### config.mk
export PLATFORM = ihp-sg13g2
export DESIGN_NAME = cdc_pulse_rx_ack
export DESIGN_NICKNAME = d
export VERILOG_FILES = /design/src/rtl/cdc_pkg.sv /design/src/rtl/cdc_sync_bit.sv /design/src/rtl/cdc_pulse_rx_ack.sv
export SDC_FILE = /design/constraint.sdc
export NUM_CORES = 1
export LEC_CHECK = 0
export BUFFER_PORTS_ARGS = -buffer_cell sg13g2_buf_1
export CAP_MARGIN = 20
export CELL_PAD_IN_SITES_DETAIL_PLACEMENT = 0
export CELL_PAD_IN_SITES_GLOBAL_PLACEMENT = 1
export CORE_AREA = 24 24 87 90
export CTS_BUF_LIST = sg13g2_buf_4 sg13g2_buf_8
export DETAILED_ROUTE_END_ITERATION = 10
export DIE_AREA = 0 0 111 114
export GPL_TIMING_DRIVEN = 0
export PLACE_DENSITY = 0.78
export RECOVER_POWER = 50
export SLEW_MARGIN = 20
export SYNTH_ARGS = -nofsm -noshare
export SYNTH_HDL_FRONTEND = slang
export SYNTH_HIERARCHICAL = 1
export SYNTH_SLANG_ARGS = --single-unit
export TNS_END_PERCENT = 30
### constraint.sdc
create_clock -name CLK -period 1.8 [get_ports CLK]
set_clock_uncertainty 0.05 [all_clocks]
set_input_delay 0.36 -clock CLK [delete_from_list [all_inputs] [get_ports CLK]]
set_output_delay 0.36 -clock CLK [all_outputs]
set_load 0.005 [all_outputs]
### src/rtl/cdc_pkg.sv
// cdc_pkg: shared FSM state type and constants for the toggle pulse-crossing blocks
package cdc_pkg;
    typedef enum logic [1:0] {
        IDLE  = 2'd0,
        PULSE = 2'd1,
        GAP   = 2'd2
    } cdc_state_t;
    localparam int SYNC_STAGES_MIN = 2;
    localparam int SYNC_STAGES_MAX = 4;
    localparam int STATS_W = 16;
endpackage

### src/rtl/cdc_sync_bit.sv
// cdc_sync_bit: N-stage single-bit synchronizer with asynchronous active-high reset
module cdc_sync_bit
    import cdc_pkg::*;
#(
    parameter int N = 3
) (
    input  logic clk,
    input  logic rst,
    input  logic d,
    output logic q
);
    logic [N-1:0] sync_q;

    if (N < SYNC_STAGES_MIN || N > SYNC_STAGES_MAX) begin : g_bad_n
        $error("cdc_sync_bit: N outside legal synchronizer depth");
    end

    // shift the asynchronous level through the chain; every stage clears on reset
    always_ff @(posedge clk or posedge rst) begin
        if (rst) sync_q <= '0;
        else     sync_q <= {sync_q[N-2:0], d};
    end

    assign q = sync_q[N-1];
endmodule

### src/rtl/cdc_pulse_rx_ack.sv
// cdc_pulse_rx_ack: toggle-request receiver with ack return, pending queue and gap-spaced pulse regeneration
// Optional event statistics enabled by defining CDC_PULSE_RX_ACK_STATS_EN.
module cdc_pulse_rx_ack
    import cdc_pkg::*;
#(
    parameter int SYNC_STAGES = 3,
    parameter int CNT_W       = 4,
    parameter int MIN_GAP     = 0
) (
    input  logic               CLK,
    input  logic               RST,
    input  logic               req_in,
    input  logic               clr_ovf,
    output logic               ack_out,
    output logic               pulse_out,
    output logic [CNT_W-1:0]   pending,
    output logic               overflow,
    output logic [STATS_W-1:0] evt_total,
    output logic [STATS_W-1:0] evt_dropped
);
    localparam int GAP_W = (MIN_GAP > 1) ? $clog2(MIN_GAP) : 1;

    logic             sync_d;
    logic             evt;
    logic             emit;
    logic             drop;
    logic [CNT_W-1:0] pending_nxt;
    cdc_state_t       state;
    cdc_state_t       state_nxt;
    logic [GAP_W-1:0] gap_cnt;
    logic [GAP_W-1:0] gap_nxt;

    cdc_sync_bit #(.N(SYNC_STAGES)) u_sync (
        .clk (CLK),
        .rst (RST),
        .d   (req_in),
        .q   (ack_out)
    );

    // delayed copy of the synchronized level; any difference is one event
    always_ff @(posedge CLK or posedge RST) begin
        if (RST) sync_d <= 1'b0;
        else     sync_d <= ack_out;
    end

    assign evt  = ack_out ^ sync_d;
    assign emit = pulse_out;
    assign drop = evt & (&pending) & ~emit;
    assign pending_nxt = (evt & ~drop & ~emit) ? pending + CNT_W'(1) :
                         (~evt & emit)         ? pending - CNT_W'(1) : pending;

    // pending queue and sticky overflow; a drop wins over a same-cycle clear
    always_ff @(posedge CLK or posedge RST) begin
        if (RST) begin
            pending  <= '0;
            overflow <= 1'b0;
        end else begin
            pending  <= pending_nxt;
            overflow <= drop | (overflow & ~clr_ovf);
        end
    end

    // emission scheduler: issue a pulse, then hold off MIN_GAP cycles
    always_comb begin
        state_nxt = state;
        gap_nxt   = gap_cnt;
        case (state)
            IDLE:  if (pending != '0) state_nxt = PULSE;
            PULSE: begin
                if (MIN_GAP == 0) begin
                    state_nxt = (pending_nxt != '0) ? PULSE : IDLE;
                end else begin
                    state_nxt = GAP;
                    gap_nxt   = GAP_W'(MIN_GAP - 1);
                end
            end
            GAP: begin
                if (gap_cnt == '0) state_nxt = (pending != '0) ? PULSE : IDLE;
                else               gap_nxt   = gap_cnt - GAP_W'(1);
            end
            default: state_nxt = IDLE;
        endcase
    end

    // state, gap counter and a glitch-free registered pulse mirroring PULSE
    always_ff @(posedge CLK or posedge RST) begin
        if (RST) begin
            state     <= IDLE;
            gap_cnt   <= '0;
            pulse_out <= 1'b0;
        end else begin
            state     <= state_nxt;
            gap_cnt   <= gap_nxt;
            pulse_out <= (state_nxt == PULSE);
        end
    end

`ifdef CDC_PULSE_RX_ACK_STATS_EN
    // total events wrap; dropped events saturate; only reset clears them
    always_ff @(posedge CLK or posedge RST) begin
        if (RST) begin
            evt_total   <= '0;
            evt_dropped <= '0;
        end else begin
            evt_total <= evt_total + STATS_W'(evt);
            if (drop && !(&evt_dropped)) evt_dropped <= evt_dropped + STATS_W'(1);
        end
    end
`else
    assign evt_total   = '0;
    assign evt_dropped = '0;
`endif
endmodule

; ---- After elaboration in Yosys (flattened, before gate mapping)
; Cells that the tools add are included.
; W data, S select, Z words.
[op_classes]
n_addsub = 3
n_eq_ne = 3
muxes = 8
bitwise_logic = 12
reduce_logical = 4
[op_table]
columns = operator, n
row1 = $mux W4, 2
row2 = $reduce_bool A4 Y1, 2
row3 = $and A1 B1 Y1, 6
row4 = $pmux W2 S3, 1
row5 = $add A4 B1 Y4 const B, 1
row6 = $eq A2 B1 Y1 const B, 2
row7 = $mux W2, 2
row8 = $not A1 Y1, 4
row9 = $reduce_and A4 Y1, 1
row10 = $sub A4 B1 Y4 const B, 1
row11 = $mux W1, 3
row12 = $eq A2 B2 Y1 const B, 1
row13 = $logic_not A2 Y1, 1
row14 = $or A1 B1 Y1, 1
row15 = $sub A1 B1 Y1 const B, 1
row16 = $xor A1 B1 Y1, 1
[totals]
ff_bits = 13
in_bits = 4
output_inout_bits = 39
word_cells = 37

; ---- Logic depth before layout (Yosys ltp)
; Gate-level depths: netlist of the first run.
[depth]
depth_word = 11
ltp_mapped = 4
ltp_nobuf = 4

; ---- By module
; The synthesis of the first run kept the hierarchy.
[by_module_without_submodules]
columns = mod, instances, cells_per_inst, area_each_um2, seq_area_each_um2
row1 = cdc_pulse_rx_ack, 1, 74, 905.3, 342.9
row2 = cdc_sync_bit, 1, 4, 154.2, 147.0

; ---- Least setup slack after synthesis of the first run
; Ideal clock, no wire load.
[synth_path]
kind = flip-flop to flip-flop
from = register u_sync.sync_q[2]
to = register pending[1]
setup_ps = 126
t_arrival_ps = 706
t_required_ps = 1624
slack_ps = 918
stages_incl_launch_ff = 5
n_path_buf = 0
synth_period_minus_slack_ps = 882
cell_sequence = dfrbpq_1 -> xor2_1 -> nand3_1 -> o21ai_1 -> a21oi_1
[synth_via]
elab_chain_len = 7
word_cells_on_any_way = 10
cone_classes = 2 x mux / 8 x bitwise
[synth_lines]
columns = element, line_no
row1 = from (decl), cdc_sync_bit.sv:12  ; logic [N-1:0] sync_q;
row2 = from (signal assigned), cdc_sync_bit.sv:21  ; else sync_q <= {sync_q[N-2:0], d};
row3 = $xor A1 B1 Y1 (*), cdc_pulse_rx_ack.sv:46  ; assign evt = ack_out ^ sync_d;
row4 = $and A1 B1 Y1 (2 in series), cdc_pulse_rx_ack.sv:48  ; assign drop = evt & (&pending) & ~emit;
row5 = $not A1 Y1, cdc_pulse_rx_ack.sv:49  ; assign pending_nxt = (evt & ~drop & ~emit) ? pending + CNT_W'(1) :
row6 = $and A1 B1 Y1 (2 in series), cdc_pulse_rx_ack.sv:49
row7 = $mux W4 (*), cdc_pulse_rx_ack.sv:49
row8 = via pending_nxt[1], cdc_pulse_rx_ack.sv:27  ; logic [CNT_W-1:0] pending_nxt;
row9 = to (signal assigned), cdc_pulse_rx_ack.sv:58  ; pending <= pending_nxt;
row10 = to (decl), cdc_pulse_rx_ack.sv:16  ; output logic [CNT_W-1:0] pending,
; The timed path passes the listed nets; every way through them passes the cells marked *.
; A chain may end at the register's enable or synchronous reset.

; ---- Final worst setup path of the first run
[layout_path]
from = register pending[0]
to = register pending[0]
[layout_via]
elab_chain_len = 7
word_cells_on_any_way = 10
cone_classes = 2 x add/sub / 2 x mux / 5 x bitwise / 1 x reduce/logical
[layout_lines]
columns = element, line_no
row1 = $reduce_and A4 Y1, cdc_pulse_rx_ack.sv:48
row2 = $and A1 B1 Y1 (2 in series), cdc_pulse_rx_ack.sv:48
row3 = $not A1 Y1, cdc_pulse_rx_ack.sv:49
row4 = $and A1 B1 Y1 (2 in series), cdc_pulse_rx_ack.sv:49
row5 = $mux W4 (*), cdc_pulse_rx_ack.sv:49
row6 = via pending_nxt[0], cdc_pulse_rx_ack.sv:27
; Marked as above.

==> results of run 1 <==
==> state kept, by name (all words and copies together) (netlist names) <==
signal	cells
pending	4
overflow	1
state	1
sync_d	1
u_sync/sync_q	3
==> per-stage QoR <==
stage	cell area [sq um]	hold slack, ns	worst slack, ns	utilization
after global placement	1360	0.135	0.825	0.357
after floorplan	1280	0.134	0.918	-
after detailed placement	1360	0.138	0.804	0.359
final	1410	0.144	0.788	0.370
after global routing	1410	0.148	0.686	0.370
after CTS	1410	0.146	0.781	0.370
==> cells by family (layout without fill, tap and decap cells) <==
kind of cell              count (synthesis)  in the layout  synth area share
buffers and inverters                    36             50             0.241
and+or+nand+nor                          19             19             0.170
AOI/OAI and AO/OA                        10             10            0.0924
DFF                                      10             10             0.462
xor gates and xnor gates                  2              2            0.0274
other                                     1             32           0.00685
==> path summary, 6_finish.rpt <==
path                                  start                to  slack, ns  cells past startpoint
hold / removal             u_sync/sync_q[1]  u_sync/sync_q[2]       0.14                      0
setup / recovery                 pending[0]        pending[0]       0.79                      5
min in group asynchronous               RST  u_sync/sync_q[2]       0.40                      2
max in group asynchronous               RST        pending[1]       1.16                      2
hold reg to reg            u_sync/sync_q[1]  u_sync/sync_q[2]       0.14                      0
setup reg to reg                 pending[0]        pending[0]       0.79                      5
==> worst max-delay path, cell delays in order (launching register included) <==
cell and delay, ns:
dfrbpq_1 0.19, buf_1 0.16, and4_1 0.23, nand3b_1 0.09, nand2b_1 0.06, o21ai_1 0.10
==> layout by cell type, fill, tap and decap left out, drive strengths merged <==
cell type   n
buf        46
tielo      32
dfrbpq     10
o21ai       7
nand3       5
inv         4
nand3b      3
nor2        3
nand2b      2
nand2       2
xor2        1
a22oi       1
and4        1
and2        1
a221oi      1
a21oi       1
nor3        1
xnor2       1
nor2b       1
==> per-layer routing <==
metal | part of all wire | global-route usage | vias up
Metal5 | 0 | 0 | -
Metal4 | 0.0016 | 0 | 0
Metal3 | 0.40 | 0.0367 | 2
Metal2 | 0.60 | 0.0748 | 188
Metal1 | - | - | 290
==> power groups by stage <==
| stage | sequential (uW) | clock [uW] | combinational, uW |
|---|---|---|---|
| 2_1_floorplan | 399 | 0 | 98.0 |
| 3_3_place_gp | 405 | 0 | 140 |
| 3_5_place_dp | 396 | 0 | 161 |
| 4_1_cts | 393 | 106 | 162 |
| 5_1_grt | 399 | 117 | 189 |
| 6_report | 393 | 104 | 165 |
==> cell type report <==
class	instances	share of cell area
Buffer	32	0.165
Clock buffer	3	0.0310
Inverter	4	0.0155
Multi-Input combinational cell	31	0.218
Sequential cell	10	0.348
Tie cell	32	0.165
Timing Repair Buffer	11	0.0568
==> flow_metrics.env, run 1 <==
export IMPL_grt_max_degree=9
export IMPL_final_max_slew_viol_count=0
export IMPL_ys_seq_area_frac=0.462
export IMPL_first_pass_iters=4
export IMPL_synthDistinctLibCells=20
export IMPL_syn_avg_cell_area_sq_um=13.6
export IMPL_synthCells=78
export IMPL_vias=480
export IMPL_p_sw_uw=171
export IMPL_drv_fanout=0
export IMPL_cp_start_kind="register"
export IMPL_synth_top_area_share=0.462
export IMPL_drtIter0Drc=28
export IMPL_multi_input_area_sq_um=307
export IMPL_routed_wl_um=2480
export IMPL_groute_usage_overall=0.0265
export IMPL_core_sq_mm=0.00380
export IMPL_leakage_uw=0.150
export IMPL_antenna_found_initial=0
export IMPL_ir_drop_uv=4260
export IMPL_io_buffers=10
export IMPL_drive_gt1_frac=0.0244
export IMPL_grt_setup_unrepaired="no"
export IMPL_die_area_sq_mm=0.0127
export IMPL_h_tree_depth=1
export IMPL_synth_main_ff_cell="dfrbpq_1"
export IMPL_viasPerCell=3.90
export IMPL_tightest_slew_ns=0.270
export IMPL_yosys_cell_count_top_type="buf_1"
export IMPL_netlist_top_cells_count="32 x buf_1, 10 x dfrbpq_1, 7 x o21ai_1, 5 x nand3_1"
export IMPL_root_buffer="buf_4"
export IMPL_crit_fanout=8
export IMPL_ys_ff_latch=10
export IMPL_p_seq_frac=0.594
export IMPL_wl_metal4_um=4
export IMPL_seq_area_sq_um=490
export IMPL_slew_headroom=0.892
export IMPL_pwr_share_comb=0.249
export IMPL_p_int_uw=490
export IMPL_wl_per_cell_um=20.1
export IMPL_io_pins=43
export IMPL_post_cts_resized=0
export IMPL_synthToLayoutAreaGrowth_pct=32.7
export IMPL_fmax_mhz=988
export IMPL_rows=16
export IMPL_power_density_mw_per_mm2=471
export IMPL_synth_area_top_cells="dfrbpq_1 46%, buf_1 22%, o21ai_1 6.0%, nand3_1 4.3%, nand3b_1 3.6%"
export IMPL_postCtsSetupBuffers=0
export IMPL_power_uw=662
export IMPL_place_hpwl_um=2190
export IMPL_clk_latency_ns=0.16
export IMPL_clk_pin_slew_ns=0.04
export IMPL_start_util=0.279
export IMPL_switching_share=0.259
export IMPL_gp_congestion=0.506
export IMPL_final_cells=123
export IMPL_tap_cell_count=0
export IMPL_final_antenna_net_count=0
export IMPL_setup_tns_ns=0
export IMPL_numCtsBuffers=3
export IMPL_finalCritPeriodShare=0.562
export IMPL_cts_sinks=10
export IMPL_period_needed_ns=1.01
export IMPL_wl_metal3_um=981
export IMPL_place_inst=120
export IMPL_grt_overflow=0
export IMPL_worstPathArrival_ns=0.99
export IMPL_drc=0
export IMPL_die_h_um=114
export IMPL_required_ns=1.78
export IMPL_report_final_hold_viol_count=0
export IMPL_synth_warnings=4
export IMPL_nFillCells=265
export IMPL_num_antenna_cells=0
export IMPL_grt_pass1_wl_um=3480
export IMPL_cts_buffer_depth=2
export IMPL_cts_tree="done"
export IMPL_hold_path_class="reg -> reg"
export IMPL_syn_area_sq_mm=0.00106
export IMPL_first_global_vias=484
export IMPL_finalSetupViolations=0
export IMPL_crit_path_end_kind="register"
export IMPL_postCtsHoldBufs=0
export IMPL_p_clk_frac=0.157
export IMPL_yosysTopAreaCell="dfrbpq_1"
export IMPL_dieWidth_um=111
export IMPL_wl_metal2_um=1490
export IMPL_nets=129
export IMPL_max_cap_viol_count=0
export IMPL_critPathKind="reg -> reg"
export IMPL_status="completed"
Power figures use the tool's default switching activity.
==> run 2, diff against run 1 <==
PLACE_DENSITY = 0.81   (was 0.78)
clock period = 0.9 ns   (was 1.8 ns; I/O delays follow)
==> run 2 against run 1 <==
Against the previous run:
- core utilization rose by 1.5 points
- non-clock buffer count rose by 2
- final cell count rose by 1.6%
- largest cell class unchanged
==> flow_metrics.env, run 2 (synthesis results as in run 1) <==
export IMPL_status="completed"
export IMPL_die_area_sq_mm=0.0127
export IMPL_cp_start_kind="register"
export IMPL_worstPathArrival_ns=0.87
export IMPL_final_cell_mix="43 x buf_1, 32 x tielo, 7 x o21ai_1"
export IMPL_fmax_mhz=1140
export IMPL_fin_util=0.385
export IMPL_dieWidth_um=111
export IMPL_nFillCells=252
export IMPL_path_buf_inv=1
export IMPL_finalCritPeriodShare=0.972
export IMPL_report_final_hold_viol_count=0
export IMPL_critPathKind="reg -> reg"
export IMPL_io_buffers=10
export IMPL_drv_fanout=0
export IMPL_num_antenna_cells=0
export IMPL_finalSetupViolations=0
export IMPL_rr_endpoint="pending[1]"
export IMPL_tap_cell_count=0
export IMPL_crit_chain="xor2_1 > buf_8 > and2_1 > a221oi_1 > a21oi_1"
export IMPL_p_seq_frac=0.578
export IMPL_die_h_um=114
export IMPL_crit_fanout=7
export IMPL_wl_per_cell_um=20.0
export IMPL_synthToLayoutAreaGrowth_pct=38.2
export IMPL_path_delay_family="flip-flops"
export IMPL_drive_gt1_frac=0.0800
export IMPL_largest_reg_flops=4
export IMPL_numCtsBuffers=3
export IMPL_drc=0
export IMPL_viasPerCell=3.98
export IMPL_r2r_start="u_sync/sync_q[2]"
export IMPL_tightest_slew_ns=0.196
export IMPL_crit_path_top_delay_cell="dfrbpq_2"
export IMPL_crit_path_end_kind="register"
export IMPL_antenna_found_initial=0
export IMPL_grt_pass1_wl_um=3610
export IMPL_critPathMaxStageDelay_ns=0.20
export IMPL_cts_tree="done"
export IMPL_p_sw_uw=349
export IMPL_io_pins=43
export IMPL_p_clk_frac=0.153
export IMPL_groute_usage_overall=0.0280
export IMPL_r2r_setup_slack_ns=0.02
export IMPL_grt_overflow=0
export IMPL_dpl_cell_area_sq_mm=0.00136
export IMPL_reg2regPathDepth=5
export IMPL_first_global_vias=503
export IMPL_grt_setup_unrepaired="yes"
export IMPL_p_int_uw=1030
export IMPL_fin_area_sq_mm=0.00146
export IMPL_h_tree_depth=1
export IMPL_start_util=0.279
export IMPL_hold_depth=1
export IMPL_drtIter0Drc=22
export IMPL_hp_start="req_in"
export IMPL_cts_sinks=10
export IMPL_vias=498
export IMPL_core_sq_mm=0.00380
export IMPL_wl_metal4_um=13
export IMPL_leakage_uw=0.150
export IMPL_final_antenna_net_count=0
export IMPL_root_buffer="buf_4"
export IMPL_gp_congestion=0.503
export IMPL_power_uw=1380
export IMPL_wl_metal2_um=1470
export IMPL_power_density_mw_per_mm2=944
export IMPL_routed_wl_um=2510
export IMPL_pwr_share_comb=0.269
export IMPL_wl_metal3_um=1020
export IMPL_clk_pin_slew_ns=0.04
export IMPL_seq_area_sq_um=497
export IMPL_nets=131
export IMPL_first_pass_iters=4
export IMPL_place_hpwl_um=2170
export IMPL_rows=16
export IMPL_slew_headroom=0.922
export IMPL_hold_path_class="in -> reg"
export IMPL_top_register="pending"
export IMPL_final_common_cell="buf_1"
export IMPL_switching_share=0.252
export IMPL_period_needed_ns=0.875
export IMPL_reg_top3="pending (4), u_sync/sync_q (3)"
export IMPL_multi_input_area_sq_um=310
export IMPL_clk_latency_ns=0.17
export IMPL_final_max_slew_viol_count=0
export IMPL_max_cap_viol_count=0
export IMPL_required_ns=0.89
export IMPL_cts_buffer_depth=2
export IMPL_ir_drop_uv=6880
export IMPL_holdPathEnd="u_sync/sync_q[0]"
export IMPL_grt_max_degree=9
export IMPL_postCtsHoldBufs=0
## run 2: cell count changes in the layout (fill, tap and decap cells not counted), sizes merged
cell,change
buf,+2
## run 2: power by group through the flow
stage	registers (uW)	clock network [uW]	logic, uW
2_1_floorplan	797	0	196
3_3_place_gp	811	0	279
4_1_cts	788	219	330
5_1_grt	811	240	421
3_5_place_dp	792	0	315
6_report	799	211	372
## run 2: through the flow
step	setup TNS, ns	hold WS, ns	cells	setup WS (ns)
floorplan	0	0.134	109	0.0181
global placement	-0.131	0.136	119	-0.0699
detailed placement	-0.391	0.135	120	-0.119
CTS	0	0.0418	124	0.0113
global route	-0.0831	0.0421	125	-0.0548
finish	0	0.0453	125	0.0249
## run 2: layout make-up
type,count,share of cell area
timing repair buffer,13,0.0867
sequential,10,0.340
inverter,4,0.0149
multi-input combinational,31,0.212
clock buffer,3,0.0297
buffer,32,0.159
tie,32,0.159
## run 2: how the worst max path moves through the flow
| stage | startpoint | to | slack (ns) | cells after the start |
|---|---|---|---|---|
| after floorplan | u_sync/sync_q[2] | pending[1] | 0.02 | 4 |
| after global placement | u_sync/sync_q[2] | pending[1] | -0.07 | 4 |
| after detailed placement | u_sync/sync_q[2] | pending[1] | -0.12 | 4 |
| after CTS | state[0] | pending[2] | 0.01 | 4 |
| after global routing | u_sync/sync_q[2] | pending[1] | -0.05 | 5 |
| final | u_sync/sync_q[2] | pending[1] | 0.02 | 5 |
## run 2: repair_timing
action                                  CTS  global route
setup buffers                             1             1
pin swaps                                 2             7
endpoints found under the setup margin    5             5
gates resized for setup                   2             6
## run 2: per-layer routing
metal,part of all wire,vias up,track usage
Metal1,-,296,-
Metal2,0.59,198,0.0767
Metal3,0.41,4,0.0404
Metal4,0.0052,0,0
Metal5,0,-,0
==> run 3, diff against run 2 <==
SETUP_SLACK_MARGIN = 0.1   (was not set)
==> run 3 against run 2 <==
Against the previous run:
- register-to-register slack is essentially flat
- largest power group unchanged
- core utilization grew 1.1 points
- combinational power up 12%
- flip-flop and latch count did not move
- worst hold slack got worse by 0.0041 ns
- via count rose by 5.0%
- setup slack about the same
- global-route usage about the same
- clock power is 3% higher
- maximum frequency is essentially flat
==> flow_metrics.env, run 3 (synthesis results as in run 1) <==
export IMPL_status="completed"
export IMPL_grt_pass1_wl_um=3590
export IMPL_root_buffer="buf_4"
export IMPL_crit_path_end_kind="register"
export IMPL_ir_drop_uv=5320
export IMPL_fin_ws_ns=0.0251
export IMPL_fmax_mhz=1140
export IMPL_finalSetupViolations=0
export IMPL_power_density_mw_per_mm2=959
export IMPL_reg_top3="pending (4), u_sync/sync_q (3)"
export IMPL_period_needed_ns=0.875
export IMPL_grt_setup_unrepaired="yes"
export IMPL_first_global_vias=496
export IMPL_io_buffers=10
export IMPL_hp_start="req_in"
export IMPL_start_util=0.279
export IMPL_fin_area_sq_mm=0.00151
export IMPL_die_area_sq_mm=0.0127
export IMPL_r2r_start="u_sync/sync_q[2]"
export IMPL_cp_start_kind="register"
export IMPL_final_max_slew_viol_count=0
export IMPL_synthToLayoutAreaGrowth_pct=42.1
export IMPL_num_antenna_cells=0
export IMPL_antenna_found_initial=0
export IMPL_critPathKind="reg -> reg"
export IMPL_holdPathEnd="u_sync/sync_q[0]"
export IMPL_cts_buffer_depth=2
export IMPL_largest_reg_flops=4
export IMPL_drv_fanout=0
export IMPL_numCtsBuffers=3
export IMPL_final_antenna_net_count=0
export IMPL_drive_gt1_frac=0.130
export IMPL_rows=16
export IMPL_post_place_ws_ns=-0.0374
export IMPL_top_register="pending"
export IMPL_required_ns=0.89
export IMPL_crit_fanout=6
export IMPL_hold_path_class="in -> reg"
export IMPL_drtIter0Drc=29
export IMPL_die_h_um=114
export IMPL_clk_pin_slew_ns=0.04
export IMPL_rr_endpoint="pending[1]"
export IMPL_dpl_cell_area_sq_mm=0.00137
export IMPL_drc=0
export IMPL_nets=136
export IMPL_routed_wl_um=2560
export IMPL_groute_usage_overall=0.0275
export IMPL_reg2regPathDepth=5
export IMPL_dieWidth_um=111
export IMPL_viasPerCell=3.99
export IMPL_grt_overflow=0
export IMPL_cts_tree="done"
export IMPL_leakage_uw=0.148
export IMPL_tap_cell_count=0
export IMPL_wl_per_cell_um=19.5
export IMPL_final_cell_mix="45 x buf_1, 32 x tielo, 7 x o21ai_1, 7 x dfrbpq_2"
export IMPL_io_pins=43
export IMPL_place_hpwl_um=2180
export IMPL_holdWs_ns=0.0412
export IMPL_slew_headroom=0.921
export IMPL_nFillCells=252
export IMPL_final_common_cell="buf_1"
export IMPL_tightest_slew_ns=0.198
export IMPL_core_sq_mm=0.00380
export IMPL_clk_latency_ns=0.16
export IMPL_worstPathArrival_ns=0.86
export IMPL_r2r_setup_slack_ns=0.03
export IMPL_postCtsHoldBufs=0
export IMPL_grt_max_degree=9
export IMPL_first_pass_iters=4
export IMPL_hold_depth=1
export IMPL_report_final_hold_viol_count=0
export IMPL_max_cap_viol_count=0
export IMPL_h_tree_depth=1
export IMPL_cts_sinks=10
export IMPL_gp_congestion=0.503
export IMPL_vias=523
export IMPL_finalCritPeriodShare=0.972
[run 3: cell count changes in the layout (fill, tap and decap cells not counted), sizes merged]
cell and change:
buf +5, inv +1
[run 3: routing by layer]
metal	global-route usage	vias to the layer above	wire length, um
Metal3	0.0409	17	1080
Metal2	0.0737	200	1400
Metal1	-	306	-
Metal5	0	-	0
Metal4	0	0	74
[run 3: cell type report]
class	count	area, sq um	share of cell area
sequential	10	503	0.334
timing repair buffer	18	154	0.102
clock inverter	1	5.44	0.00361
buffer	32	232	0.154
inverter	4	21.8	0.0145
clock buffer	3	43.5	0.0289
tie	32	232	0.154
multi-input combinational	31	314	0.208
[run 3: what timing repair did]
item,4_1_cts,5_1_grt
pin swaps,2,8
setup endpoints to repair,6,7
setup buffers,4,3
gates resized for setup,9,4
[run 3: worst max-delay path by stage]
stage | from | to | slack [ns] | cells past startpoint
after floorplan | u_sync/sync_q[2] | pending[1] | 0.06 | 4
after detailed placement | sync_d | pending[1] | -0.04 | 4
after CTS | u_sync/sync_q[2] | pending[1] | 0.05 | 5
final | u_sync/sync_q[2] | pending[1] | 0.03 | 5
after global routing | u_sync/sync_q[2] | pending[1] | -0.04 | 5
after global placement | sync_d | pending[1] | -0.04 | 4
[run 3: report_power, final]
group / switching (uW) / internal (uW)
combinational: 201 / 215
clock: 91.4 / 125
sequential: 75.5 / 736
[run 3: critical path, stage by stage, from the launching register on]
cell and delay [ns]:
dfrbpq_2 0.20, xor2_1 0.10, buf_2 0.12, and2_1 0.12, a221oi_1 0.08, a21oi_1 0.09
[run 3: stage by stage]
| step | power, uW | cells | utilization | setup TNS [ns] |
|---|---|---|---|---|
| 2_1_floorplan | 995 | 109 | - | 0 |
| 3_3_place_gp | 1090 | 119 | 0.357 | -0.0739 |
| 3_5_place_dp | 1110 | 120 | 0.359 | -0.0785 |
| 4_1_cts | 1410 | 128 | 0.389 | 0 |
| 5_1_grt | 1540 | 131 | 0.396 | -0.0613 |
| 6_report | 1440 | 131 | 0.396 | 0 |
